`src/rtl/dynamic_pattern_pkg.sv`:
```
// Shared constants and FSM state type for the
// serial pattern transmitter slice.
package dynamic_pattern_pkg;

  localparam int PAT_W = 5;
  localparam int CNT_W = 8;
  localparam int GAP_W = 4;
  localparam int BIT_W = $clog2(PAT_W + 1);

  localparam logic [PAT_W-1:0] DEFAULT_PAT =
    5'b01101;

  typedef enum logic [1:0] {
    IDLE,
    SEND,
    GAP
  } tx_state_t;

endpackage

```
`src/rtl/pattern_piso.sv`:
```
// Parallel-in serial-out shift register, MSB first.
// Ports: clk, rst (async low), load, shift,
//   load_val (parallel word), msb (current head bit).
module pattern_piso
  import dynamic_pattern_pkg::*;
(
  input  logic             clk,
  input  logic             rst,
  input  logic             load,
  input  logic             shift,
  input  logic [PAT_W-1:0] load_val,
  output logic             msb
);

  logic [PAT_W-1:0] sr;

  always_ff @(posedge clk or negedge rst) begin
    if (!rst) begin
      sr <= '0;
    end else if (load) begin
      sr <= load_val;
    end else if (shift) begin
      sr <= {sr[PAT_W-2:0], 1'b0};
    end
  end

  assign msb = sr[PAT_W-1];

endmodule

```
`src/rtl/dynamic_pattern_tx.sv`:
```
// Serial pattern transmitter: repeats a PAT_W-bit
// pattern MSB-first with optional idle gaps.
// Ports: clk, rst (async low), cfg_we/cfg_pattern
//   (pattern reg write), start/repeat_n/gap_n (burst
//   request), stall_i (freeze), d_o/v_o (serial
//   stream), busy, done (completion pulse).
module dynamic_pattern_tx
  import dynamic_pattern_pkg::*;
(
  input  logic             clk,
  input  logic             rst,
  input  logic             cfg_we,
  input  logic [PAT_W-1:0] cfg_pattern,
  input  logic             start,
  input  logic [CNT_W-1:0] repeat_n,
  input  logic [GAP_W-1:0] gap_n,
  input  logic             stall_i,
  output logic             d_o,
  output logic             v_o,
  output logic             busy,
  output logic             done
);

  tx_state_t        state;
  logic [PAT_W-1:0] pat_q;
  logic [PAT_W-1:0] burst_pat;
  logic [CNT_W-1:0] rep_left;
  logic [GAP_W-1:0] gap_q;
  logic [GAP_W-1:0] gap_cnt;
  logic [BIT_W-1:0] bit_cnt;

  logic [PAT_W-1:0] new_pat;
  logic             accept;
  logic             last_bit;
  logic             last_rep;
  logic             gap_end;
  logic             sh_load;
  logic             sh_shift;
  logic [PAT_W-1:0] sh_val;
  logic             sh_msb;

  // Same-cycle write bypasses into a new burst.
  assign new_pat = cfg_we ? cfg_pattern : pat_q;

  // busy still high in IDLE marks the closing
  // cycle of a burst; start is ignored there.
  assign accept = (state == IDLE) && !busy &&
                  start && !stall_i &&
                  (repeat_n != '0);

  assign last_bit =
    (bit_cnt == BIT_W'(PAT_W - 1));
  assign last_rep = (rep_left == CNT_W'(1));
  assign gap_end  = (gap_cnt == GAP_W'(1));

  // The first bit goes out on the accept edge,
  // so the shifter is loaded pre-shifted there.
  always_comb begin
    sh_load  = 1'b0;
    sh_shift = 1'b0;
    sh_val   = burst_pat;
    if (!stall_i) begin
      unique case (1'b1)
        (state == IDLE): begin
          if (accept) begin
            sh_load = 1'b1;
            sh_val  =
              {new_pat[PAT_W-2:0], 1'b0};
          end
        end
        (state == SEND): begin
          if (last_bit && !last_rep &&
              gap_q == '0) begin
            sh_load = 1'b1;
          end else begin
            sh_shift = 1'b1;
          end
        end
        (state == GAP): begin
          sh_load = gap_end;
        end
        default: ;
      endcase
    end
  end

  pattern_piso u_piso (
    .clk      (clk),
    .rst      (rst),
    .load     (sh_load),
    .shift    (sh_shift),
    .load_val (sh_val),
    .msb      (sh_msb)
  );

  always_ff @(posedge clk or negedge rst) begin
    if (!rst) begin
      state     <= IDLE;
      pat_q     <= DEFAULT_PAT;
      burst_pat <= '0;
      rep_left  <= '0;
      gap_q     <= '0;
      gap_cnt   <= '0;
      bit_cnt   <= '0;
      d_o       <= 1'b0;
      v_o       <= 1'b0;
      busy      <= 1'b0;
      done      <= 1'b0;
    end else begin
      if (cfg_we) begin
        pat_q <= cfg_pattern;
      end
      if (stall_i) begin
        v_o  <= 1'b0;
        done <= 1'b0;
      end else begin
        v_o  <= 1'b0;
        d_o  <= 1'b0;
        done <= 1'b0;
        unique case (state)
          IDLE: begin
            if (busy) begin
              busy <= 1'b0;
              done <= 1'b1;
            end else if (start) begin
              if (repeat_n == '0) begin
                done <= 1'b1;
              end else begin
                burst_pat <= new_pat;
                rep_left  <= repeat_n;
                gap_q     <= gap_n;
                bit_cnt   <= BIT_W'(1);
                d_o       <= new_pat[PAT_W-1];
                v_o       <= 1'b1;
                busy      <= 1'b1;
                state     <= SEND;
              end
            end
          end
          SEND: begin
            d_o <= sh_msb;
            v_o <= 1'b1;
            if (last_bit) begin
              bit_cnt  <= '0;
              rep_left <= rep_left - CNT_W'(1);
              if (last_rep) begin
                state <= IDLE;
              end else if (gap_q != '0) begin
                gap_cnt <= gap_q;
                state   <= GAP;
              end
            end else begin
              bit_cnt <= bit_cnt + BIT_W'(1);
            end
          end
          GAP: begin
            if (gap_end) begin
              gap_cnt <= '0;
              state   <= SEND;
            end else begin
              gap_cnt <= gap_cnt - GAP_W'(1);
            end
          end
          default: state <= IDLE;
        endcase
      end
    end
  end

endmodule

```
`config.mk`:
```
export PLATFORM = ihp-sg13g2
export DESIGN_NAME = dynamic_pattern_tx
export DESIGN_NICKNAME = d
export VERILOG_FILES = /design/src/rtl/dynamic_pattern_pkg.sv /design/src/rtl/pattern_piso.sv /design/src/rtl/dynamic_pattern_tx.sv
export SDC_FILE = /design/constraint.sdc
export NUM_CORES = 1
export LEC_CHECK = 0
export BUFFER_PORTS_ARGS = -buffer_cell sg13g2_buf_2
export CAP_MARGIN = 25
export CORE_ASPECT_RATIO = 0.7
export CORE_UTILIZATION = 59
export CTS_BUF_LIST = sg13g2_buf_4 sg13g2_buf_8 sg13g2_buf_16
export CTS_CLUSTER_DIAMETER = 120
export DETAILED_ROUTE_END_ITERATION = 6
export GPL_ROUTABILITY_DRIVEN = 1
export GPL_TIMING_DRIVEN = 0
export MAX_ROUTING_LAYER = Metal4
export PLACE_DENSITY = 0.82
export SYNTH_ARGS = -nofsm -noshare
export SYNTH_HDL_FRONTEND = slang
export SYNTH_SLANG_ARGS = --single-unit
```
`constraint.sdc`:
```
create_clock -name clk -period 1.5 [get_ports clk]
set_clock_uncertainty 0.15 [all_clocks]
set_input_delay 0.3 -clock clk [delete_from_list [all_inputs] [get_ports clk]]
set_output_delay 0.3 -clock clk [all_outputs]
set_load 0.02 [all_outputs]
```
`ihp-sg13g2_excerpts/config.mk`:
```
# Some lines of ihp-sg13g2/config.mk
# A value set with ?= is a default, which the design's own settings replace.
export DONT_USE_CELLS += \
sg13g2_lgcp_1 \
sg13g2_sighold \
sg13g2_slgcp_1 \
sg13g2_dfrbp_2
export CORE_MARGIN ?= 17.5
export PLACE_DENSITY ?= 0.65
export MIN_ROUTING_LAYER    ?= Metal2
export MAX_ROUTING_LAYER    ?= Metal5
```
`ihp-sg13g2_excerpts/tech.lef`:
```
# Some lines of ihp-sg13g2/lef/sg13g2_tech.lef
LAYER Metal1
  TYPE ROUTING ;
  DIRECTION HORIZONTAL ;
  PITCH 0.42 ;
  WIDTH 0.16 ;
END Metal1
LAYER Metal2
  TYPE ROUTING ;
  DIRECTION VERTICAL ;
  PITCH 0.48 ;
  WIDTH 0.20 ;
END Metal2
LAYER Metal3
  TYPE ROUTING ;
  DIRECTION HORIZONTAL ;
  PITCH 0.42 ;
  WIDTH 0.20 ;
END Metal3
LAYER Metal4
  TYPE ROUTING ;
  DIRECTION VERTICAL ;
  PITCH 0.48 ;
  WIDTH 0.20 ;
END Metal4
LAYER Metal5
  TYPE ROUTING ;
  DIRECTION HORIZONTAL ;
  PITCH 0.42 ;
  WIDTH 0.20 ;
END Metal5
# Some lines of ihp-sg13g2/lef/sg13g2_stdcell.lef
SITE CoreSite
  CLASS CORE ;
  SIZE 0.48 BY 3.78 ;
END CoreSite
```
`ihp-sg13g2_excerpts/setRC.tcl`:
```
# Some lines of ihp-sg13g2/setRC.tcl
# kohm/um and pF/um, for estimates until the routed wires are extracted.
set_layer_rc -layer Metal2 -resistance 2.53519E-03 -capacitance 1.69121E-04
set_layer_rc -layer Metal3 -resistance 1.54329E-03 -capacitance 1.82832E-04
set_layer_rc -layer Metal4 -resistance 6.31424E-04 -capacitance 1.66454E-04
set_layer_rc -layer Metal5 -resistance 6.84051E-04 -capacitance 8.57431E-05
set_wire_rc -signal -resistance 2.07259E-03 -capacitance 1.73072E-04
set_wire_rc -clock -resistance 2.48603E-03 -capacitance 1.44812E-04
```
`ihp-sg13g2_excerpts/cells.lib`:
```
/* Parts of the Liberty data used for synthesis and timing (excerpt, values as in the source). It
   holds, for a selection of cell families, the type with the most instances after synthesis of run
   1. It also covers part of the worst setup path after layout of run 1. Delay tables are given for
   some arcs of that path, cut to the rows and columns near its slews and loads. Of an arc's
   conditions, only those that set its delay on the path are kept. Other cells, attributes and
   tables are omitted. */
/* ihp-sg13g2/lib/sg13g2_stdcell_typ_1p20V_25C.lib */
library (sg13g2_stdcell_typ_1p20V_25C) {
  delay_model : table_lookup;
  capacitive_load_unit (1,pf);
  leakage_power_unit : "1pW";
  time_unit : "1ns";
  voltage_unit : "1V";
  nom_temperature : 25;
  nom_voltage : 1.2;
  operating_conditions (sg13g2_stdcell_typ_1p20V_25C) {
    process : 1;
    temperature : 25;
    voltage : 1.2;
  }
  lu_table_template (TIMING_DELAY_7x7ds1) {
    variable_1 : input_net_transition;
    variable_2 : total_output_net_capacitance;
  }
  cell (sg13g2_a22oi_1) {
    area : 10.8486;
    pin (Y) {
      direction : "output";
      function : "!((A1*A2)+(B1*B2))";
      timing () {
        related_pin : "B1";
        timing_sense : negative_unate;
        timing_type : combinational;
        when : "(A1 * !A2)";
        cell_rise (TIMING_DELAY_7x7ds1) {
          index_1 ("0.0186, 0.0966");
          index_2 ("0.001, 0.0234");
          values ( \
            "0.0570122, 0.189285", \
            "0.0875936, 0.225227" \
          );
        }
      }
    }
    pin (A1) {
      direction : "input";
      capacitance : 0.00310361;
    }
    pin (A2) {
      direction : "input";
      capacitance : 0.00309569;
    }
    pin (B1) {
      direction : "input";
      capacitance : 0.00303787;
    }
    pin (B2) {
      direction : "input";
      capacitance : 0.00301539;
    }
  }
  cell (sg13g2_dfrbpq_1) {
    area : 48.9888;
    cell_leakage_power : 510.516;
    pin (Q) {
      direction : "output";
      function : "IQ";
      timing () {
        related_pin : "CLK";
        timing_sense : non_unate;
        timing_type : rising_edge;
        cell_fall (TIMING_DELAY_7x7ds1) {
          index_1 ("0.0186, 0.0966, 0.174");
          index_2 ("0.001, 0.0234");
          values ( \
            "0.154285, 0.209118", \
            "0.191894, 0.246853", \
            "0.217177, 0.272107" \
          );
        }
      }
    }
    pin (CLK) {
      direction : "input";
      capacitance : 0.00276968;
    }
    pin (D) {
      direction : "input";
      capacitance : 0.00141962;
    }
    pin (RESET_B) {
      direction : "input";
      capacitance : 0.00508666;
    }
    ff (IQ,IQN) {
      clear : "RESET_B'";
      clocked_on : "CLK";
      next_state : "D";
    }
  }
  cell (sg13g2_inv_1) {
    area : 5.4432;
    cell_leakage_power : 63.0032;
    pin (Y) {
      direction : "output";
      function : "!(A)";
    }
    pin (A) {
      direction : "input";
      capacitance : 0.00286745;
    }
  }
  cell (sg13g2_nand2_1) {
    area : 7.2576;
    cell_leakage_power : 81.2456;
    pin (Y) {
      direction : "output";
      function : "!(A*B)";
      timing () {
        related_pin : "B";
        timing_sense : negative_unate;
        timing_type : combinational;
        cell_fall (TIMING_DELAY_7x7ds1) {
          index_1 ("0.3294, 0.6408");
          index_2 ("0.001, 0.0234, 0.039");
          values ( \
            "0.0923331, 0.247586, 0.323694", \
            "0.116725, 0.327295, 0.421046" \
          );
        }
      }
    }
    pin (A) {
      direction : "input";
      capacitance : 0.00288593;
    }
    pin (B) {
      direction : "input";
      capacitance : 0.00297812;
    }
  }
  cell (sg13g2_nor2_1) {
    area : 7.2576;
    cell_leakage_power : 82.9235;
    pin (Y) {
      direction : "output";
      function : "!(A+B)";
    }
    pin (A) {
      direction : "input";
      capacitance : 0.00304068;
    }
    pin (B) {
      direction : "input";
      capacitance : 0.00291906;
    }
  }
  cell (sg13g2_nor3_1) {
    area : 9.072;
    pin (Y) {
      direction : "output";
      function : "!(A+B+C)";
      timing () {
        related_pin : "C";
        timing_sense : negative_unate;
        timing_type : combinational;
        cell_rise (TIMING_DELAY_7x7ds1) {
          index_1 ("0.0966, 0.174");
          index_2 ("0.001, 0.0234");
          values ( \
            "0.079928, 0.28532", \
            "0.0963977, 0.315647" \
          );
        }
      }
    }
    pin (A) {
      direction : "input";
      capacitance : 0.00301098;
    }
    pin (B) {
      direction : "input";
      capacitance : 0.00302226;
    }
    pin (C) {
      direction : "input";
      capacitance : 0.00289876;
    }
  }
  cell (sg13g2_nor4_1) {
    area : 10.8864;
    pin (Y) {
      direction : "output";
      function : "!(A+B+C+D)";
      timing () {
        related_pin : "A";
        timing_sense : negative_unate;
        timing_type : combinational;
        cell_rise (TIMING_DELAY_7x7ds1) {
          index_1 ("0.0186, 0.0966, 0.174");
          index_2 ("0.0234, 0.039");
          values ( \
            "0.382602, 0.56597", \
            "0.408673, 0.592505", \
            "0.427982, 0.612178" \
          );
        }
      }
    }
    pin (A) {
      direction : "input";
      capacitance : 0.00298675;
    }
    pin (B) {
      direction : "input";
      capacitance : 0.003003;
    }
    pin (C) {
      direction : "input";
      capacitance : 0.00297233;
    }
    pin (D) {
      direction : "input";
      capacitance : 0.00283259;
    }
  }
  cell (sg13g2_o21ai_1) {
    area : 9.072;
    cell_leakage_power : 126.64;
    pin (Y) {
      direction : "output";
      function : "!((A1+A2)*B1)";
      timing () {
        related_pin : "A2";
        timing_sense : negative_unate;
        timing_type : combinational;
        cell_fall (TIMING_DELAY_7x7ds1) {
          index_1 ("0.0966, 0.174, 0.3294");
          index_2 ("0.001, 0.0234");
          values ( \
            "0.0625656, 0.168741", \
            "0.0752713, 0.197652", \
            "0.0903018, 0.244209" \
          );
        }
      }
    }
    pin (A1) {
      direction : "input";
      capacitance : 0.00337155;
    }
    pin (A2) {
      direction : "input";
      capacitance : 0.0033406;
    }
    pin (B1) {
      direction : "input";
      capacitance : 0.00320963;
    }
  }
}
```
Cells and area after synthesis of run 1, for the excerpt's cell types
{"lib_cell": "dfrbpq_1", "count": 40, "total_area_um2": 1959.6}
{"lib_cell": "o21ai_1", "count": 37, "total_area_um2": 335.7}
{"lib_cell": "inv_1", "count": 25, "total_area_um2": 136.1}
{"lib_cell": "nand2_1", "count": 19, "total_area_um2": 137.9}
{"lib_cell": "nor2_1", "count": 18, "total_area_um2": 130.6}
{"lib_cell": "a22oi_1", "count": 12, "total_area_um2": 130.2}
{"lib_cell": "nor3_1", "count": 8, "total_area_um2": 72.6}
{"lib_cell": "nor4_1", "count": 3, "total_area_um2": 32.7}
{"lib_cell": "types not in the excerpt (26)", "count": 102, "total_area_um2": 1290.0}
{"lib_cell": "all cells", "count": 264, "total_area_um2": 4225.3}

Slew, load and delay along the final worst setup path of run 1
Loads are pin plus wire capacitance. Wire resistance can move a delay away from a plain table lookup.
{"block": "layout_launch", "path_type": "register to register", "launch_clk_at_ns": 0.2248}
{"lib_cell": "dfrbpq_1", "pins": "CLK to Q", "edge_in_out": "rise to fall", "wire_delay_in_ns": 0.0000, "input_slew_ns": 0.0398, "load_cap_pF": 0.0234, "cell_delay_ns": 0.2190, "out_arrival_ns": 0.4438}
{"lib_cell": "nor4_1", "pins": "A to Y", "edge_in_out": "fall to rise", "wire_delay_in_ns": 0.0004, "input_slew_ns": 0.0776, "load_cap_pF": 0.0251, "cell_delay_ns": 0.4216, "out_arrival_ns": 0.8658}
{"lib_cell": "nand2_1", "pins": "B to Y", "edge_in_out": "rise to fall", "wire_delay_in_ns": 0.0004, "input_slew_ns": 0.4589, "load_cap_pF": 0.0163, "cell_delay_ns": 0.2242, "out_arrival_ns": 1.0903}
{"lib_cell": "nor3_1", "pins": "C to Y", "edge_in_out": "fall to rise", "wire_delay_in_ns": 0.0002, "input_slew_ns": 0.1659, "load_cap_pF": 0.0093, "cell_delay_ns": 0.1753, "out_arrival_ns": 1.2658}
{"lib_cell": "o21ai_1", "pins": "A2 to Y", "edge_in_out": "rise to fall", "wire_delay_in_ns": 0.0001, "input_slew_ns": 0.1649, "load_cap_pF": 0.0048, "cell_delay_ns": 0.0941, "out_arrival_ns": 1.3600}
{"lib_cell": "a22oi_1", "pins": "B1 to Y", "edge_in_out": "fall to rise", "wire_delay_in_ns": 0.0000, "input_slew_ns": 0.0614, "load_cap_pF": 0.0036, "cell_delay_ns": 0.0898, "out_arrival_ns": 1.4498}
{"block": "layout_capture", "arrival_time_ns": 1.4499, "required_ns": 1.4470, "slack_ns": -0.0029}

==> results of run 1 <==
-- cell families after synthesis --
logic type / count (synthesis) / share of synthesized area [%]
and+or+nand+nor: 94 / 21.5
AOI/OAI and AO/OA: 74 / 17.5
DFF: 40 / 46.4
buffers and inverters: 39 / 7.43
muxes: 16 / 6.87
xor gates and xnor gates: 1 / 0.344
-- how the worst min path moves through the flow --
| stage | end | cells after the start |
|---|---|---|
| after global placement | u_piso.sr[1] | 2 |
| final | done | 3 |
| after CTS | done | 3 |
| after global routing | gap_q[1] | 2 |
| after detailed placement | u_piso.sr[2] | 2 |
| after floorplan | u_piso.sr[1] | 2 |
-- routing by layer --
layer | global-route usage (%) | vias up | share of wire (%)
Metal1 | - | 1118 | -
Metal2 | 20.4 | 1005 | 49
Metal5 | - | - | 0
Metal3 | 14.5 | 121 | 45
Metal4 | 0.231 | 0 | 6.4
-- through the flow --
stage | utilization, % | worst slack, ns
global route | 71.4 | -0.0413
floorplan | - | 0.135
CTS | 69.3 | 0.00859
finish | 71.4 | -0.00286
global placement | 64.8 | -0.200
detailed placement | 66.8 | -0.540
-- layout by cell type (no fill, tap or decap), drive strengths merged --
cell type,n
buf,82
dfrbpq,40
o21ai,37
inv,25
nand2,19
nor2,18
a21oi,17
mux2,16
nand3,12
a22oi,12
nor3,8
a221oi,7
nand4,6
nor4,6
nand2b,5
nor2b,4
or2,4
or4,4
and3,2
nand3b,2
and4,2
and2,2
dlygate4sd1,1
a21o,1
xnor2,1
-- registers in the layout, summed over array words and instances (netlist names) --
name	flops
rep_left	8
pat_q	5
v_o	1
u_piso.sr	5
busy	1
gap_q	4
burst_pat	5
done	1
gap_cnt	4
state	2
bit_cnt	3
d_o	1
-- timing repair --
item	4_1_cts	5_1_grt
pin swaps	3	3
hold endpoints to repair	0	0
gates resized for setup	10	8
endpoints found under the setup margin	15	17
setup buffers	1	16
-- critical path: stages, from the launching register on --
cell	delay, ns
dfrbpq_1	0.22
nor4_1	0.42
nand2_1	0.22
nor3_1	0.18
o21ai_1	0.09
a22oi_1	0.09
-- power breakdown --
group / switching, W / internal, W
Sequential: 0.000264 / 0.00198
Clock: 0.000227 / 0.000220
Combinational: 0.000709 / 0.000566
Total: 0.00120 / 0.00277
-- area by class of cell --
cell class / count / area [um2]
Timing Repair Buffer: 60 / 510
Clock buffer: 9 / 131
Sequential cell: 40 / 1960
Buffer: 14 / 178
Inverter: 25 / 136
Multi-Input combinational cell: 185 / 1980
Fill cell: 315 / 1960
==> impl_results.md, run 1 <==
- Final HPWL DP: approximately 6.5 mm
- Max Cap Viol: 0
- CTS buffer count: 9
- Critical Path AT: 1.45 ns
- Metal4 wire len: approximately 570 um
- Final Critical Period: 1.50 ns
- Post-detailed-route count of antenna-violating nets: 0
- Total Routing Usage GR: between 10% and 20%
- Fmax achieved: around 670 MHz
- # IOs: 26
- Post-synthesis cell count: 264
- R2R cell count: 5
- Syn Area/Cell: roughly 16 um2
- FP Rows: 18
- DRC violations left: 0
- Tcrit/Tclk final: 100%
- Seq/Total Area, Yosys: 46.4%
- Worst setup path end: rep_left[7]
- Setup violators final: 1
- GRT Residual Overflow: 0
- Die span in y: about 110 um
- Netlist cell types: 34
- Setup TNS: -0.00286 ns
- Area contributors post-synth: dfrbpq_1 (46%), o21ai_1 (7.9%), mux2_1 (6.9%)
- Max-fanout violation count: 0
- Hold slack: between 0.1 and 0.15 ns
- Clk buf depth: 2
- Tap Count: 0
- Crit Path Category: reg -> reg
- DRT Wirelength: ~8.9 mm
- Die area: approximately 14,000 um2
- Mapped Nets: ~290
- Initial core utilization: between 60% and 70%
- Peak supply drop: approximately 0.01 V
- Top-count cell post-synth: dfrbpq_1
- R2R Setup Slk: -0.003 ns
- Rel. slew slack: 81.7%
- DRT iter0 DRCs: 204
- Initial antenna violation count: 0
- Startpoint Class: register
- Metal3 wire len: between 3 and 4 mm
- Maximum number of pins on one net before global-route repair: 9
- CTS root buf: buf_4
- GP Congestion: approximately 0.58
- Setup WS post-layout: -0.00286 ns
- Final Cell Area: 4900 um2
- Post-DP Area: approximately 4600 um2
- Vias in the first global route: 2,164
- Hold_sp: start
- R2R Path Start: rep_left[3]
- Die X: about 140 um
- Clock latency on the worst-skew pair: between 0.2 and 0.25 ns
- H-tree depth: 3
- CP endpoint kind: register
- Total power: approximately 0.0040 W
- Actual slew at the worst max-slew pin: approximately 0.46 ns
- Port bufs: 24
- Fin. Hold Viols: 0
- CTS Sinks: 40
- Crit-path max FO: 5
- CTS tree: done
- Routed length per instance: between 20 and 30 um
- Core footprint: around 7000 um2
- Fin. max-slew vios: 0
- Status: finished, violations left
- Area of the mapped netlist: about 4200 um2
- Yosys Warn Count: 1
- Flops & latches, synth: 40
- First-pass GRT wire length: between 10 and 15 mm
- Nets: roughly 360
- Placed Cells: 307
- Clk slew on worst S/H paths: approximately 0.040 ns
- Most used DFF post-synth: dfrbpq_1
- P_leak: 152 nW
- CP startpoint: rep_left[3]
- Antenna diode count: 0
- Yosys top cell by area: dfrbpq_1
- P per Cell Area: between 800 and 900 nW/um2
- Yosys top cell area share: around 46%
- Reg-to-reg endpoint: rep_left[7]
- Via count: 2,244
- Share of cells above drive strength 1: 21.6%
- Non-filler cells, final: between 300 and 400
- Vias per cell: 6.74
- Synth cell count leaders: dfrbpq_1 (40), o21ai_1 (37), inv_1 (25)
- HP Class: in -> reg
- Failing checks: setup timing
- Synth-to-layout area growth: 15.9%
- WL Metal2: between 4 and 5 mm
- Pre-antenna DRT Iters: 5
- Crit path required time: between 1 and 1.5 ns
- Count of hold-fix buffers inserted at cts: 0
Power figures use the tool's default switching activity.
==> inputs of run 2 (changes only) <==
- CORE_UTILIZATION: 59 -> 58
- PLACE_DENSITY: 0.82 -> 0.81
- SYNTH_HIERARCHICAL: not set -> 1
==> run 2 against run 1 <==
  * The flow now finishes without violations
  * Worst setup slack better by 0.047 ns
  * Area after synthesis down 4.9%
  * Critical path depth up 2
  * Largest cell class is now registers
  * Highest routed layer unchanged
==> impl_results.md, run 2 <==
- GP Congestion: between 0.5 and 0.6
- Tcrit/Tclk final: 97.0%
- Setup TNS: 0 ns
- FP Rows: 18
- HP Class: in -> reg
- Max Cap Viol: 0
- Fin. Hold Viols: 0
- Post-detailed-route count of antenna-violating nets: 0
- Final Critical Period: around 1.5 ns
- Antenna diode count: 0
- Clk slew on worst S/H paths: about 0.040 ns
- Fill count: about 330
- Yosys top cell area share: roughly 50%
- P_leak: ~160 nW
- Largest Register: rep_left
- Crit path required time: 1.46 ns
- Maximum number of pins on one net before global-route repair: 9
- Setup violators final: 0
- Synth-to-layout area growth: 15.5%
- Die area: 14,100 um2
- Rel. slew slack: about nine tenths
- P per Cell Area: 867 nW/um2
- Netlist cell types: 29
- Startpoint Class: register
- CP startpoint: rep_left[3]
- Flops & latches, synth: 40
- H-tree depth: 3
- Synth cell count leaders: dfrbpq_1 (40), mux2_1 (27), o21ai_1 (23)
- Commonest cells after routing, fill and taps aside: dfrbpq_1 (39), buf_2 (36), mux2_1 (27)
- DRT Wirelength: 7.29 mm
- CTS tree: done
- Total Routing Usage GR: between 10 and 15%
- CTS root buf: buf_4
- Port bufs: 25
- Pre-antenna DRT Iters: 4
- Via count: ~1,800
- Vias in the first global route: around 1,900
- DRC violations left: 0
- Count of hold-fix buffers inserted at cts: 0
- Tap Count: 0
- Core footprint: about 6700 um2
- Vias per cell: 6.25
- GRT Residual Overflow: 0
- Crit Path Category: reg -> reg
- # IOs: 26
- Final Cell Area: roughly 4600 um2
- Most common cell after layout, fill and taps aside: dfrbpq_1
- Syn Area/Cell: 17.5 um2
- CP endpoint kind: register
- Non-filler cells, final: between 200 and 300
- R2R Path Start: rep_left[3]
- Area of the mapped netlist: 4020 um2
- RSZ-0062 raised after global routing: yes
- Post-DP Area: approximately 4400 um2
- Clk buf depth: 2
- Routed length per instance: around 25 um
- Fmax achieved: around 690 MHz
- CTS buffer count: 9
- Fin. max-slew vios: 0
- Seq/Total Area, Yosys: 48.8%
- Die X: between 100 and 150 um
- Die span in y: about 100 um
- Status: finished, final reports clean
- Placed Cells: 269
- First-pass GRT wire length: 11.2 mm
- Peak supply drop: around 0.0056 V
- DRT iter0 DRCs: 85
- Max reg flops: 8
- Actual slew at the worst max-slew pin: roughly 0.27 ns
- Clock latency on the worst-skew pair: approximately 0.23 ns
- Share of cells above drive strength 1: approximately 23%
- CTS Sinks: 40
- Initial antenna violation count: 0
- Max-fanout violation count: 0
- Nets: 313
- Top-count cell post-synth: dfrbpq_1
- Hold_sp: gap_n[3]
- Final HPWL DP: ~5.4 mm
- Mapped Nets: 251
- Crit-path max FO: 6
- Post-synthesis cell count: 229
- Yosys top cell by area: dfrbpq_1
- Most used DFF post-synth: dfrbpq_1
- Critical Path AT: 1.42 ns
- Yosys Warn Count: 4
- Initial core utilization: between 50% and 60%
- Area contributors post-synth: dfrbpq_1 (49%), mux2_1 (12%), o21ai_1 (5.2%)
run 2: final cells by class:
cell class | instances | area [um2] | area share, %
plain buffers | 10 | 123 | 2.66
flip-flops and latches | 40 | 1960 | 42.2
repair buffers | 51 | 455 | 9.81
clock buffers | 9 | 131 | 2.81
inverters | 10 | 54.4 | 1.17
multi-input cells | 169 | 1920 | 41.3
run 2: stage by stage:
stage                     power, W  hold WS (ns)  worst slack, ns  utilization, %
final                      0.00402         0.112           0.0445            69.0
after global routing       0.00424        0.0904          -0.0140            69.0
after global placement     0.00339         0.143          -0.0934            63.2
after detailed placement   0.00347         0.150           -0.338            64.8
after CTS                  0.00395        0.0985          0.00144            67.5
after floorplan            0.00312         0.128           0.0962               -
run 2: path summary, 6_finish.rpt:
kind                           endpoint  cells after the start  slack, ns
max in group asynchronous      gap_q[3]                      3       0.60
min reg2reg                         d_o                      2       0.16
min in group asynchronous      pat_q[1]                      2       0.31
max                        u_piso/sr[3]                      7       0.04
min                            gap_q[3]                      2       0.11
max reg2reg                u_piso/sr[3]                      7       0.04
run 2: power breakdown:
| group | switching, W | internal, W |
|---|---|---|
| clock network | 0.000222 | 0.000219 |
| registers | 0.000190 | 0.00199 |
| logic | 0.000725 | 0.000678 |
run 2: repair_timing:
action                                  4_1_cts  5_1_grt
gates cloned                                  0        0
gates resized for setup                       3       10
setup buffers                                 3        8
pin swaps                                     6        7
endpoints found under the setup margin        9       16
run 2: cells by family (layout without fill, tap and decap cells):
logic type             count (synthesis)  in the layout  share of synthesized area, %
DFF                                   40             40                          48.8
buffers and inverters                 20             80                          4.42
muxes                                 27             27                          12.2
AOI/OAI and AO/OA                     53             53                          12.6
and+or+nand+nor                       89             89                          22.0
run 2: layer usage:
layer | vias up | routed length [um] | global-route usage (%)
Metal4 | 0 | 90 | 0
Metal3 | 25 | 3520 | 12.8
Metal1 | 965 | - | -
Metal2 | 815 | 3680 | 16.8
Metal5 | - | 0 | -
run 2: critical path: stages, from the launching register on:
cell	delay (ns)
dfrbpq_1	0.24
nor4_2	0.18
and4_1	0.23
nor3_1	0.06
nor3_2	0.10
buf_8	0.11
mux2_1	0.16
mux2_1	0.12
==> inputs of run 3 (changes only) <==
==> constraint.sdc (replaced) <==
create_clock -name clk -period 1.5 [get_ports clk]
set_clock_uncertainty 0.15 [all_clocks]
set_input_delay 0.075 -clock clk [delete_from_list [all_inputs] [get_ports clk]]
set_output_delay 0.075 -clock clk [all_outputs]
set_load 0.02 [all_outputs]
==> run 3 against run 2 <==
  * Critical path depth is the same
  * Via count rose by 11%
  * Worst hold slack worse by 0.047 ns
  * Highest routed layer unchanged
==> impl_results.md, run 3 (synthesis gave the netlist of run 2 again) <==
- Setup TNS: 0 ns
- Post-detailed-route count of antenna-violating nets: 0
- Port bufs: 25
- P per Cell Area: 808 nW/um2
- Initial antenna violation count: 0
- H-tree depth: 3
- Antenna diode count: 0
- Crit path required time: 1.46 ns
- GRT Residual Overflow: 0
- Maximum number of pins on one net before global-route repair: 9
- Worst path max stage delay: roughly 0.24 ns
- Metal3 wire len: ~3.7 mm
- CTS root buf: buf_4
- Worst-path cell chain: nor4_2 -> and4_1 -> nor2_1 -> a22oi_1 -> a21oi_2 -> buf_1 -> mux2_1
- Total Routing Usage GR: between 10 and 15%
- Final Critical Period: 1.45 ns
- FP Rows: 18
- Status: finished, final reports clean
- Max Cap Viol: 0
- Hold_sp: stall_i
- Crit Path Category: reg -> reg
- Clk slew on worst S/H paths: approximately 0.04 ns
- Non-filler cells, final: 319
- Largest Register: rep_left
- Post-DP Area: between 4000 and 5000 um2
- Pre-antenna DRT Iters: 4
- Actual slew at the worst max-slew pin: 0.274 ns
- First-pass GRT wire length: approximately 12 mm
- Die X: around 130 um
- DRT iter0 DRCs: 140
- Max reg flops: 8
- Total power: between 0.004 and 0.005 W
- Die span in y: approximately 100 um
- Fmax achieved: just under 700 MHz
- Core footprint: roughly 6700 um2
- CTS Sinks: 40
- R2R cell count: 7
- Final Cell Area: 5120 um2
- # IOs: 26
- Initial core utilization: between 50% and 60%
- Post-layout util: between 70% and 80%
- HP Class: in -> reg
- Slowest cell on crit path: and4_1
- Clk buf depth: 2
- Die area: 14,100 um2
- Vias in the first global route: 2,016
- WL Metal2: 4.24 mm
- Clock latency on the worst-skew pair: around 0.22 ns
- P_leak: 146 nW
- WHS Endpoint: busy
- Rel. slew slack: around nine tenths
- Tap Count: 0
- Placed Cells: roughly 270
- Crit-path max FO: 6
- RSZ-0062 raised after global routing: yes
- Via count: around 2,000
- Critical Path AT: 1.41 ns
- Routed length per instance: 25.4 um
- Vias per cell: 6.30
- Share of cells above drive strength 1: approximately 22%
- Fin. max-slew vios: 0
- DRC violations left: 0
- CP endpoint kind: register
- Max-fanout violation count: 0
- Metal4 wire len: 152 um
- Reg-to-reg endpoint: u_piso/sr[1]
- R2R Path Start: rep_left[4]
- Tcrit/Tclk final: between 90% and 100%
- Startpoint Class: register
- Hold-critical path depth: 5
- DRT Wirelength: 8.11 mm
- Setup violators final: 0
- Fin. Hold Viols: 0
- Commonest cells after routing, fill and taps aside: dfrbpq_1 (39), buf_2 (35), mux2_1 (27), dlygate4sd3_1 (27), o21ai_1 (23)
- Most common cell after layout, fill and taps aside: dfrbpq_1
- Final HPWL DP: 5.43 mm
- Nets: approximately 340
- Peak supply drop: roughly 0.0068 V
- R2R Setup Slk: a little under 0.05 ns
- CTS tree: done
- Fill count: 253
- Synth-to-layout area growth: 27.4%
- CTS buffer count: 9
- GP Congestion: 0.575
## run 3: final cells by class
cell class	count	area, um2	area share [%]
Sequential cell	40	1960	38.3
Multi-Input combinational cell	169	1930	37.6
Timing Repair Buffer	81	924	18.0
Clock buffer	9	131	2.55
Buffer	10	123	2.41
Inverter	10	54.4	1.06
## run 3: worst max path at each step
stage,from,endpoint,slack (ns),depth (start not counted)
2_1_floorplan,rep_left[3],u_piso/sr[1],0.1,6
3_5_place_dp,state[0],u_piso/sr[3],-0.19,8
4_1_cts,state[0],rep_left[2],0.001,7
3_3_place_gp,rep_left[3],u_piso/sr[2],-0.07,6
5_1_grt,rep_left[4],u_piso/sr[0],-0.03,7
6_report,rep_left[4],u_piso/sr[1],0.05,7
## run 3: timing repair
| action | 4_1_cts | 5_1_grt |
|---|---|---|
| hold buffers | 27 | 0 |
| setup endpoints to repair | 9 | 17 |
| endpoints found under the hold margin | 21 | 0 |
| setup buffers | 3 | 11 |
| cloned | 0 | 0 |
| pin swaps | 6 | 8 |
| gates resized for setup | 3 | 14 |
## run 3: worst max-delay path: cells and delay by family (launching register included)
kind / cells / cell delay, ns
compound gates: 2 / 0.25
buf+inv: 1 / 0.11
flops: 1 / 0.21
mux: 1 / 0.13
simple gates: 3 / 0.49
## run 3: layer usage
layer / global-route usage, % / vias to the layer above / share of wire, %
Metal1: - / 1026 / -
Metal5: - / - / 0
Metal3: 13.5 / 52 / 46
Metal2: 19.3 / 933 / 52
Metal4: 0 / 0 / 1.9
## run 3: through the flow
step / setup slack, ns / hold WS (ns)
6_report: 0.0483 / 0.0651
4_1_cts: 0.00144 / 0.0314
5_1_grt: -0.0301 / 0.0767
2_1_floorplan: 0.0962 / 0.0220
3_5_place_dp: -0.187 / 0.118
3_3_place_gp: -0.0739 / 0.117
## run 3: power breakdown
group / internal [W] / total (W) / switching, W
Clock: 0.000219 / 0.000442 / 0.000222
Combinational: 0.000748 / 0.00151 / 0.000761
Sequential: 0.00199 / 0.00219 / 0.000197
Total: 0.00296 / 0.00414 / 0.00118
